`config.mk`:
```
export PLATFORM = asap7
export DESIGN_NAME = ship_supervisor
export DESIGN_NICKNAME = d
export VERILOG_FILES = /design/src/rtl/ship_supervisor.sv
export SDC_FILE = /design/constraint.sdc
export NUM_CORES = 1
export LEC_CHECK = 0
export ABC_AREA = 1
export CORE_UTILIZATION = 40
export CORNER = TC
export DETAILED_ROUTE_END_ITERATION = 10
export DONT_BUFFER_PORTS = 1
export SETUP_SLACK_MARGIN = 2.0
export SLEW_MARGIN = 20
export SYNTH_ARGS = -nofsm -noshare
export SYNTH_HDL_FRONTEND = slang
export SYNTH_SLANG_ARGS = --single-unit
```
`constraint.sdc`:
```
# times in ps, capacitances in fF
create_clock -name clk -period 790 [get_ports clk]
set_clock_uncertainty 10 [all_clocks]
set_input_delay 197.5 -clock clk [delete_from_list [all_inputs] [get_ports clk]]
set_output_delay 197.5 -clock clk [all_outputs]
set_load 0.5 [all_outputs]
```
`src/rtl/ship_supervisor.sv`:
```
// rtl/ship_supervisor.sv - ship mode supervisor: threat/stealth/emergency FSM with paced power and O2 refills
module ship_supervisor #(
    parameter int n         = 32,
    parameter int PWR_LOW   = 20,
    parameter int O2_LOW    = 20,
    parameter int REFILL    = 500,
    parameter int TEMP_WARN = 90,
    parameter int HOLD      = 8,
    parameter int COOLDOWN  = 4,
    parameter int ABORT_CYC = 16
) (
    input  logic         clk,
    input  logic         rst,
    input  logic         threat,
    input  logic         req_stealth,
    input  logic [n-1:0] outpower,
    input  logic [n-1:0] outo2,
    input  logic [n-1:0] outtemp,
    input  logic         fatal,
    output logic [3:0]   mode,
    output logic         chrg,
    output logic         o2sup,
    output logic [n-1:0] pwr,
    output logic [n-1:0] o2,
    output logic         atk,
    output logic         abort,
    output logic [2:0]   state
);

    typedef enum logic [2:0] {
        CRUISE  = 3'd0,
        DEFEND  = 3'd1,
        STEALTH = 3'd2,
        EMERG   = 3'd3,
        ABORT   = 3'd4
    } state_t;

    state_t       cur, nxt;
    logic [n-1:0] hold_cnt, hold_nxt;
    logic [n-1:0] fatal_cnt, fatal_nxt;
    logic [n-1:0] pwr_cd, o2_cd;
    logic         pwr_fire, o2_fire;
    logic         stealth_ok;

    assign state = cur;
    assign stealth_ok = req_stealth && (outpower > n'(PWR_LOW)) && (outtemp < n'(TEMP_WARN));

    function automatic logic [3:0] mode_of(input state_t s);
        case (s)
            CRUISE:  mode_of = 4'b0001;
            DEFEND:  mode_of = 4'b0100;
            STEALTH: mode_of = 4'b1000;
            EMERG:   mode_of = 4'b0010;
            default: mode_of = 4'b0000;
        endcase
    endfunction

    always_comb begin
        nxt       = cur;
        hold_nxt  = hold_cnt;
        fatal_nxt = '0;
        case (cur)
            CRUISE: begin
                if (fatal) begin
                    nxt       = EMERG;
                    fatal_nxt = n'(1);
                end else if (threat) begin
                    nxt      = DEFEND;
                    hold_nxt = n'(HOLD);
                end else if (stealth_ok) begin
                    nxt = STEALTH;
                end
            end
            DEFEND: begin
                if (fatal) begin
                    nxt       = EMERG;
                    fatal_nxt = n'(1);
                    hold_nxt  = '0;
                end else if (threat) begin
                    hold_nxt = n'(HOLD);
                end else if (hold_cnt <= n'(1)) begin
                    // leave on the edge where the hold count reaches zero
                    nxt      = CRUISE;
                    hold_nxt = '0;
                end else begin
                    hold_nxt = hold_cnt - n'(1);
                end
            end
            STEALTH: begin
                if (fatal) begin
                    nxt       = EMERG;
                    fatal_nxt = n'(1);
                end else if (threat) begin
                    nxt      = DEFEND;
                    hold_nxt = n'(HOLD);
                end else if (!stealth_ok) begin
                    nxt = CRUISE;
                end
            end
            EMERG: begin
                if (fatal) begin
                    if (fatal_cnt >= n'(ABORT_CYC - 1)) begin
                        nxt       = ABORT;
                        fatal_nxt = n'(ABORT_CYC);
                    end else begin
                        fatal_nxt = fatal_cnt + n'(1);
                    end
                end else begin
                    nxt = CRUISE;
                end
            end
            default: begin
                nxt       = ABORT;
                fatal_nxt = fatal_cnt;
            end
        endcase
    end

    // refills key off the state being entered, so an emergency entry refills at once
    assign pwr_fire = (nxt != ABORT) && (pwr_cd == '0) && ((outpower < n'(PWR_LOW)) || (nxt == EMERG));
    assign o2_fire  = (nxt != ABORT) && (o2_cd == '0) && ((outo2 < n'(O2_LOW)) || (nxt == EMERG));

    always_ff @(posedge clk) begin
        if (rst) begin
            cur       <= CRUISE;
            hold_cnt  <= '0;
            fatal_cnt <= '0;
            pwr_cd    <= '0;
            o2_cd     <= '0;
            mode      <= 4'b0001;
            chrg      <= 1'b0;
            o2sup     <= 1'b0;
            pwr       <= '0;
            o2        <= '0;
            atk       <= 1'b0;
            abort     <= 1'b0;
        end else begin
            cur       <= nxt;
            hold_cnt  <= hold_nxt;
            fatal_cnt <= fatal_nxt;
            pwr_cd    <= pwr_fire ? n'(COOLDOWN) : ((pwr_cd != '0) ? pwr_cd - n'(1) : '0);
            o2_cd     <= o2_fire ? n'(COOLDOWN) : ((o2_cd != '0) ? o2_cd - n'(1) : '0);
            mode      <= mode_of(nxt);
            chrg      <= pwr_fire;
            o2sup     <= o2_fire;
            pwr       <= pwr_fire ? n'(REFILL) : '0;
            o2        <= o2_fire ? n'(REFILL) : '0;
            atk       <= threat && (nxt != ABORT);
            abort     <= (nxt == ABORT);
        end
    end

endmodule

```
# Word level (Yosys, flattened, before mapping)
# Cells that the tools add are included.
# word_totals
ff_bits	203
out_inout_bits	75
word_cells	87
input_bits	101
# classes
n_addsub	4
bitwise	2
reduce_logical	22
eq_ne	10
n_lt_le_gt_ge	6
n_mux	29
# op_table
op	n
32-bit 2-to-1 mux	7
32-bit case mux with 2 select lines	2
32-bit by 1-bit subtractor with 32-bit output, second input constant	3
32-bit zero test	2
32-bit by 5-bit less-than comparator with 1-bit output, second input constant	2
32-bit nonzero test	2
3-bit 2-to-1 mux	15
32-bit by 1-bit adder with 32-bit output, second input constant	1
32-bit by 4-bit greater-or-equal comparator with 1-bit output, second input constant	1
32-bit by 5-bit greater-than comparator with 1-bit output, second input constant	1
32-bit by 1-bit less-or-equal comparator with 1-bit output, second input constant	1
32-bit by 7-bit less-than comparator with 1-bit output, second input constant	1
9-bit 2-to-1 mux	2
4-bit case mux with 4 select lines	1
3-bit by 2-bit == test with 1-bit output, second input constant	4
3-bit case mux with 4 select lines	1
3-bit OR reduction	3
1-bit logical AND	7
3-bit by 1-bit == test with 1-bit output, second input constant	2
3-bit zero test	2
2-bit nonzero test	2
3-bit == test, second input constant	1
3-bit inequality test, second input constant	1
3-bit AND reduction	1
6 further kinds	8

# Depth between registers and ports, before layout
# Gate-level depths: netlist of the first run.
# logic_depth
word_depth	11
depth_mapped	11
depth_no_buf	11

# Least setup slack after synthesis of the first run
# OpenSTA, ideal clock, no wires.
# synth_timing
path_type	input-to-reg
startpoint	in fatal
endpoint	reg hold_cnt[13]
arrival_ps	428.9
setup_time_ps	21.1
path_slack_ps	330.0
stages	11
path_buffers	2
required_ps	758.9
path_cell_list	BUFx2 OA21x2 NOR2x2 AND3x1 BUFx6f NAND2x2 NOR2x2 AND2x4 AND3x1 NAND2x1 AOI21x1
# synth_between
elab_chain_cells	2
word_cells_on_any_way	4
classes_between	eq/ne (1); mux (2); reduce/logical (1)
# synth_lines
element	line	text
start: declaration	19	input logic fatal,
32-bit 2-to-1 mux or 2-bit inequality test (tied branches)	-	
32-bit case mux with 2 select lines or 3-bit AND reduction (tied branches)	-	
end signal: assignment	139	hold_cnt <= hold_nxt;
end: declaration	39	logic [n-1:0] hold_cnt, hold_nxt;
# Parallel ways exist; a longest one is shown, timed or not.
# A chain may end at the register's enable or synchronous reset.

# Final worst setup path of the first run
# layout_timing
startpoint	reg pwr_cd[0]
endpoint	reg pwr_cd[30]
# layout_between
elab_chain_cells	4
word_cells_on_any_way	7
classes_between	add/sub (1); bitwise (1); reduce/logical (5)
# layout_lines
element	line	text
start: declaration	41	logic [n-1:0] pwr_cd, o2_cd;
start signal: assignment	141	pwr_cd <= pwr_fire ? n'(COOLDOWN) : ((pwr_cd != '0) ? pwr_cd - n'(1) : '0);
branches (longest 4 deep; another with 32-bit by 1-bit subtractor with 32-bit output)	-	
# Parallel ways; which one is timed is not known.

==> summary.md, run 1 <==
| Metric | Value |
|---|---|
| Outcome | `complete, no violations` |
| Total of max-cap violations | `0` |
| Clock Tree Root | `BUFx4` |
| Die H | `~17 µm` |
| RSZ-0062 raised after global routing | `no` |
| Startpoint Class | `flip-flop` |
| Initial DRC count | `55` |
| Top FF cell, synth | `DFFHQNx1` |
| Achievable Freq | `roughly 2200 MHz` |
| All-layer global routing usage | `just over 6%` |
| Post-CTS setup repair buffer count | `0` |
| Syn Area/Cell | `approximately 0.13 µm²` |
| Hold_ws | `roughly 55 ps` |
| # H-tree levels | `3` |
| WP data required | `832 ps` |
| Register Area | `about 32 µm²` |
| Vias per cell | `~6.4` |
| CTS clk-pin slew, worst paths | `approximately 30 ps` |
| Leak pwr | `roughly 78 nW` |
| Final nets | `around 850` |
| Crit. End Element | `flip-flop` |
| ANT cells | `0` |
| Post-place setup slack | `roughly 320 ps` |
| Total wire length | `between 1 and 1.5 mm` |
| Final-report hold violation count | `0` |
| Relative slew margins | `roughly 28%` |
| CTS tree | `built` |
| Ys async rst share | `0%` |
| Min Clock Period, post-route | `~460 ps` |
| Design Power | `813 µW` |
| Synth Instances | `759` |
| Sequential fraction of the synthesis area | `between 30% and 40%` |
| Hold/Removal Path Class | `reg -> reg` |
| Die X-Extent | `roughly 17 µm` |
| Max FO, Critical Path | `16` |
| Clock buffer depth | `2` |
| Area delta synth->final | `1.19%` |
| Worst-Skew Late Latency | `just under 70 ps` |
| Largest net degree at the start of global routing | `30` |
| Synth Register Bits | `111` |
| Synth cell types | `37` |
| Tcrit/Tclk final | `58.8%` |
| Final core utilization | `41.4%` |
| Data arrival time of the critical path | `between 500 and 600 ps` |
| Worst slew pin tran | `~230 ps` |
| Most frequent cells in the layout | `DFFHQNx1 (111), NOR2x1 (99), INVx1 (76)` |
| Total grt overflow | `0` |
| Setup WS post-layout | `326 ps` |
| DP Wirelength | `~1.2 mm` |
| Ratio of cells with drive above 1 in the final layout | `a little under a quarter` |
| Average wire per standard cell | `approximately 1.7 µm` |
| Die Footprint | `a little over 300 µm²` |
| IR drop worst, VDD | `around 0.0025 V` |
| Finished Layout Cells | `863` |
| Vias in the first global route | `5,800` |
| Starting Density | `40.9%` |
| Post-Place Cells | `around 850` |
| Final GP Congestion | `0.542` |
| First-pass DRT Iterations | `4` |
| Routed vias | `5,515` |
| Drt drc | `0` |
| CTS sink count | `111` |
| Filler cells | `around 1,100` |
| # setup viols final | `0` |
| Post-synthesis cell area | `about 95 µm²` |
| Post-cts sizing count | `0` |
| Setup CP Type | `reg -> reg` |
| Core outline area | `between 200 and 250 µm²` |
| I/O pin total | `~180` |
| ANT nets after route | `0` |
| Final Max Tran Viols | `0` |
| Number of buffers created by CTS | `9` |
| TNS Setup | `0 ps` |
| Port Buf Inserts | `0` |
| Cell area power density | `8440 nW/µm²` |
| Hold buffer count at CTS | `0` |
| Area after DPL | `between 90 and 100 µm²` |
| First-pass GRT wire length | `~2.5 mm` |
| Commonest non-fill, non-tap cell in the layout | `DFFHQNx1` |
| Design area | `around 96 µm²` |
| Cell Rows | `56` |
| Footprint of the multi-input gates | `52.8 µm²` |
| Syn. warnings | `1` |
## cell type report
type	instances	share of cell area, %
Multi-Input combinational cell	487	54.8
Sequential cell	111	33.6
Inverter	84	3.98
Tap cell	112	3.39
Tie cell	52	2.36
Clock buffer	13	1.57
Timing Repair Buffer	2	0.182
Clock inverter	2	0.151
## flip-flops by register name (all words and copies together), names as in the netlist
signal     flops
hold_cnt      32
o2_cd         32
pwr_cd        32
fatal_cnt      5
mode           4
state          2
abort          1
atk            1
o2             1
pwr            1
## where the power goes
group | total (mW) | switching (mW) | internal, mW
Sequential | 0.301 | 0.0478 | 0.253
Combinational | 0.423 | 0.246 | 0.177
Clock | 0.0887 | 0.0528 | 0.0359
## final timing paths
| check | from | end | slack [ps] | cells after the start |
|---|---|---|---|---|
| hold reg to reg | o2_cd[1] | o2_cd[1] | 55 | 2 |
| setup reg to reg | pwr_cd[0] | pwr_cd[30] | 326 | 10 |
| setup / recovery | pwr_cd[0] | pwr_cd[30] | 326 | 10 |
| hold / removal | o2_cd[1] | o2_cd[1] | 55 | 2 |
## cell usage after synthesis (all sizes together), types with 3 or more instances
library cell	n	area (µm²)
AO21	31	2.71
NOR3	12	2.45
AND3	28	2.45
NAND3	20	3.99
AOI21	44	5.13
NAND2	79	7.38
XOR2	20	3.21
OR4	10	1.02
XNOR2	5	0.802
DFFHQN	111	32.4
AND4	7	0.714
OAI21	18	2.10
OR2	8	0.700
INV	84	3.83
OA211	3	0.350
OA21	29	2.96
NOR2	120	11.7
OR3	4	0.350
BUF	76	6.20
AND2	41	3.70
AND5	4	0.467
## worst max-delay path, cell delays in order (launching register included)
cell	delay [ps]
DFFHQNx1	66
NAND2x2	31
NOR2x2	24
NAND2x2	32
NOR3x2	22
NAND3x2	24
NOR3x2	25
NAND3x2	27
OAI21x1	82
BUFx3	76
AOI21x1	22
## per-layer routing
metal / global-route usage, % / wire, µm
M5: 2.70 / 99
M2: 11.5 / 522
M7: 0 / 0
M3: 12.1 / 695
M4: 3.41 / 153
M6: 0 / 0
## cell families (layout without fill, tap and decap cells)
logic type / count (synthesis) / after routing / share of synthesized area [%]
other cells: 1 / 52 / 0.0459
simple gates: 334 / 334 / 36.8
xor+xnor: 25 / 25 / 4.21
buf+inv: 160 / 101 / 10.5
flops: 111 / 111 / 34.0
compound gates: 128 / 128 / 14.4
Note: power is estimated with default switching activity, not from simulation.
==> run 2: changes to the inputs <==
clock period = 444 ps   (was 790 ps; I/O delays follow)
==> summary.md, run 2 (synthesis gave the netlist of run 1 again) <==
| Metric | Value |
|---|---|
| Cell Rows | `56` |
| Vias per cell | `approximately 6.3` |
| Total grt overflow | `0` |
| CTS clk-pin slew, worst paths | `30 ps` |
| Initial DRC count | `77` |
| Starting Density | `40.9%` |
| Tcrit/Tclk final | `approximately 88%` |
| All-layer global routing usage | `about 6%` |
| TNS Setup | `0 ps` |
| RSZ-0062 raised after global routing | `no` |
| Outcome | `complete, no violations` |
| ANT cells | `0` |
| Final Max Tran Viols | `0` |
| CP top delay family | `simple AND/OR/NAND/NOR gates` |
| Clock buffer depth | `2` |
| Total of max-cap violations | `0` |
| Largest net degree at the start of global routing | `30` |
| CTS tree | `built` |
| Total wire length | `~1.5 mm` |
| Final-report hold violation count | `0` |
| Cell area power density | `roughly 15,000 nW/µm²` |
| Achievable Freq | `~2600 MHz` |
| CTS sink count | `around 110` |
| Max FO, Critical Path | `28` |
| Area delta synth->final | `1.22%` |
| Crit. End Element | `flip-flop` |
| Most frequent cells in the layout | `DFFHQNx1 (111), NOR2x1 (99), INVx1 (76)` |
| Post-cts sizing count | `0` |
| Crit-path cells | `NAND2x2 > NOR2x2 > NAND2x2 > NOR3x2 > NAND3x2 > NOR3x2 > NAND3x2 > OAI21x1 > BUFx6f > AOI21x1` |
| Register Area | `approximately 32 µm²` |
| Vias in the first global route | `about 5,700` |
| Slowest cell on crit path | `DFFHQNx1` |
| Worst slew pin tran | `123 ps` |
| Die Footprint | `around 300 µm²` |
| Worst stage delay on the critical path | `between 60 and 70 ps` |
| IR drop worst, VDD | `slightly below 0.004 V` |
| Filler cells | `1,126` |
| # H-tree levels | `3` |
| Final core utilization | `about 41%` |
| Leak pwr | `about 79 nW` |
| WP data required | `486 ps` |
| Clock Tree Root | `BUFx4` |
| Port Buf Inserts | `0` |
| Hold/Removal Path Class | `in -> reg` |
| Number of buffers created by CTS | `9` |
| Post-CTS setup repair buffer count | `0` |
| First-pass GRT wire length | `2.40 mm` |
| Buf/Inv on CP | `1` |
| Commonest non-fill, non-tap cell in the layout | `DFFHQNx1` |
| Ratio of cells with drive above 1 in the final layout | `between 20% and 30%` |
| # setup viols final | `0` |
| Startpoint Class | `flip-flop` |
| Die X-Extent | `between 15 and 20 µm` |
| I/O pin total | `between 150 and 200` |
| First-pass DRT Iterations | `3` |
| ANT nets after route | `0` |
| Largest registers | `hold_cnt (32), o2_cd (32), pwr_cd (32)` |
| Worst-Skew Late Latency | `between 60 and 70 ps` |
| DP Wirelength | `1.21 mm` |
| Final nets | `roughly 850` |
| Average wire per standard cell | `1.72 µm` |
| Core outline area | `between 200 and 250 µm²` |
| Data arrival time of the critical path | `~430 ps` |
| Drt drc | `0` |
| Final GP Congestion | `between 0.5 and 0.6` |
| Setup CP Type | `reg -> reg` |
| Die H | `approximately 17 µm` |
| Hold buffer count at CTS | `0` |
| Routed vias | `between 5,000 and 6,000` |
| Min Clock Period, post-route | `between 300 and 400 ps` |
| Relative slew margins | `61.6%` |
| Footprint of the multi-input gates | `about 53 µm²` |
[run 2: stage by stage]
step / cells / hold WS (ps) / setup WS (ps) / instance area [µm²] / power [mW]
after floorplan: 810 / 53.7 / 70.5 / 97.5 / 1.28
after detailed placement: 848 / 57.2 / 62.4 / 94.8 / 1.31
after global placement: 848 / 55.5 / 65.6 / 94.8 / 1.30
after CTS: 860 / 22.0 / 58.1 / 96.4 / 1.46
final: 860 / 24.2 / 53.9 / 96.4 / 1.45
after global routing: 860 / 19.6 / 41.9 / 96.4 / 1.51
[run 2: layer usage]
layer	wire, µm	track usage, %
M2	525	11.1
M3	710	12.2
M4	147	3.67
M5	95	2.14
M6	0	0
M7	0	0
[run 2: worst paths after layout]
path | from | endpoint | slack [ps] | cells past startpoint
worst max-delay path | pwr_cd[0] | pwr_cd[13] | 54 | 10
worst min-delay path | rst | o2_cd[2] | 24 | 1
worst max register to register | pwr_cd[0] | pwr_cd[13] | 54 | 10
worst min register to register | o2_cd[1] | o2_cd[1] | 56 | 2
[run 2: cell type report]
cell class,count,area share (%)
tap,112,3.39
inverter,84,3.98
tie,52,2.36
sequential,111,33.6
clock buffer,12,1.69
timing repair buffer,2,0.242
multi-input combinational,487,54.8
[run 2: where the power goes]
part	switching (mW)	internal, mW	total (mW)
Clock	0.0890	0.0709	0.160
Combinational	0.438	0.315	0.754
Sequential	0.0850	0.451	0.536
==> run 3: changes to the inputs <==
MAX_ROUTING_LAYER = M5   (was not set)
==> summary.md, run 3 (synthesis gave the netlist of run 1 again) <==
| Metric | Value |
|---|---|
| Outcome | `complete, no violations` |
| Cell area power density | `roughly 15,000 nW/µm²` |
| # H-tree levels | `3` |
| CTS sink count | `111` |
| Area delta synth->final | `0.933%` |
| Worst slew pin tran | `~120 ps` |
| Post-Place Cells | `roughly 850` |
| CTS tree | `built` |
| Sw Ratio | `a little over two fifths` |
| Final Max Tran Viols | `0` |
| Port Buf Inserts | `0` |
| Hold buffer count at CTS | `0` |
| Max FO, Critical Path | `28` |
| Setup CP Type | `reg -> reg` |
| Starting Density | `40.9%` |
| ANT cells | `0` |
| Relative slew margins | `61.1%` |
| Total grt overflow | `0` |
| First-pass DRT Iterations | `4` |
| Total wire length | `around 1.5 mm` |
| Filler cells | `about 1,100` |
| Finished Layout Cells | `around 860` |
| I/O pin total | `between 150 and 200` |
| Cell Rows | `56` |
| Data arrival time of the critical path | `~430 ps` |
| Initial DRC count | `77` |
| # setup viols final | `0` |
| Die H | `between 15 and 20 µm` |
| Final GP Congestion | `0.598` |
| Achievable Freq | `roughly 2600 MHz` |
| Worst-Skew Late Latency | `around 68 ps` |
| P_int | `~800 µW` |
| TNS Setup | `0 ps` |
| Clock buffer depth | `2` |
| Comb power frac | `a little over half` |
| Post-cts sizing count | `0` |
| Setup WS post-layout | `59.4 ps` |
| Die Footprint | `approximately 300 µm²` |
| Largest net degree at the start of global routing | `30` |
| Startpoint Class | `flip-flop` |
| Ratio of cells with drive above 1 in the final layout | `22.6%` |
| Drt drc | `0` |
| Min Clock Period, post-route | `385 ps` |
| Final-report hold violation count | `0` |
| Total of max-cap violations | `0` |
| All-layer global routing usage | `7.73%` |
| Die X-Extent | `about 17 µm` |
| First-pass GRT wire length | `~2.4 mm` |
| Sequential Power Share | `37.5%` |
| Vias per cell | `6.30` |
| Number of buffers created by CTS | `9` |
| Average wire per standard cell | `about 1.7 µm` |
| Psw | `between 600 and 700 µW` |
| DP Wirelength | `between 1 and 1.5 mm` |
| Hold/Removal Path Class | `in -> reg` |
| Crit. End Element | `flip-flop` |
| Design area | `96.1 µm²` |
| Leak pwr | `between 70 and 80 nW` |
| Final nets | `around 850` |
| Largest registers | `hold_cnt (32), o2_cd (32), pwr_cd (32)` |
| Post-place setup slack | `a little over 60 ps` |
| Clock group share of total power | `9.8%` |
| Vias in the first global route | `between 5,000 and 6,000` |
| RSZ-0062 raised after global routing | `no` |
| Most frequent cells in the layout | `DFFHQNx1 (111), NOR2x1 (99), INVx1 (76)` |
| Area after DPL | `94.8 µm²` |
| Clock Tree Root | `BUFx4` |
| ANT nets after route | `0` |
| Routed vias | `around 5,400` |
| Tcrit/Tclk final | `between 80% and 90%` |
| Core outline area | `approximately 230 µm²` |
| IR drop worst, VDD | `0.00404 V` |
| Post-CTS setup repair buffer count | `0` |
| Commonest non-fill, non-tap cell in the layout | `DFFHQNx1` |
| WP data required | `slightly below 500 ps` |
| CTS clk-pin slew, worst paths | `between 20 and 30 ps` |
[run 3: cell types whose count changed in the layout (fill, tap and decap cells not counted), sizes merged]
cell / previous run / this run
BUF: 14 / 16
INV: 84 / 85
[run 3: through the flow]
stage,util [%],power (mW),hold slack (ps)
2_1_floorplan,-,1.28,53.7
3_3_place_gp,40.7,1.30,55.5
3_5_place_dp,40.7,1.31,56.8
4_1_cts,41.3,1.44,20.5
5_1_grt,41.3,1.49,17.7
6_report,41.3,1.43,22.1
[run 3: worst max-delay path, stage by stage (launching register included)]
cell and delay (ps):
DFFHQNx1 67, NAND2x2 31, NOR2x2 24, NAND2x2 32, NOR3x2 23, NAND3x2 24
NOR3x2 25, NAND3x2 27, OAI21x1 24, BUFx6f 48, AOI21x1 23
[run 3: layout make-up]
type | instances | area, µm² | area share [%]
clock inverters | 1 | 0.0729 | 0.0758
tie cells | 52 | 2.27 | 2.37
inverters | 84 | 3.83 | 3.99
flip-flops and latches | 111 | 32.4 | 33.7
multi-input cells | 487 | 52.8 | 54.9
repair buffers | 2 | 0.233 | 0.243
well taps | 112 | 3.27 | 3.40
clock buffers | 14 | 1.28 | 1.33
[run 3: power by group through the flow]
stage / combinational, mW / clock, mW / sequential [mW]
global route: 0.792 / 0.151 / 0.543
global placement: 0.749 / 0 / 0.549
detailed placement: 0.756 / 0 / 0.552
finish: 0.752 / 0.140 / 0.536
CTS: 0.759 / 0.144 / 0.537
floorplan: 0.732 / 0 / 0.544
[run 3: worst paths after layout]
kind	from	end	slack [ps]	cells after the start
setup / recovery	pwr_cd[0]	pwr_cd[12]	59	10
hold / removal	rst	o2_cd[2]	22	1
hold reg to reg	pwr_cd[22]	pwr_cd[22]	56	2
setup reg to reg	pwr_cd[0]	pwr_cd[12]	59	10
[run 3: per-layer routing]
layer,vias to the layer above,routed length (µm),track usage (%)
M1,2282,-,-
M2,2804,561,11.9
M3,251,690,12.1
M4,98,116,2.87
M5,0,98,2.25
M6,0,0,-
M7,-,0,-
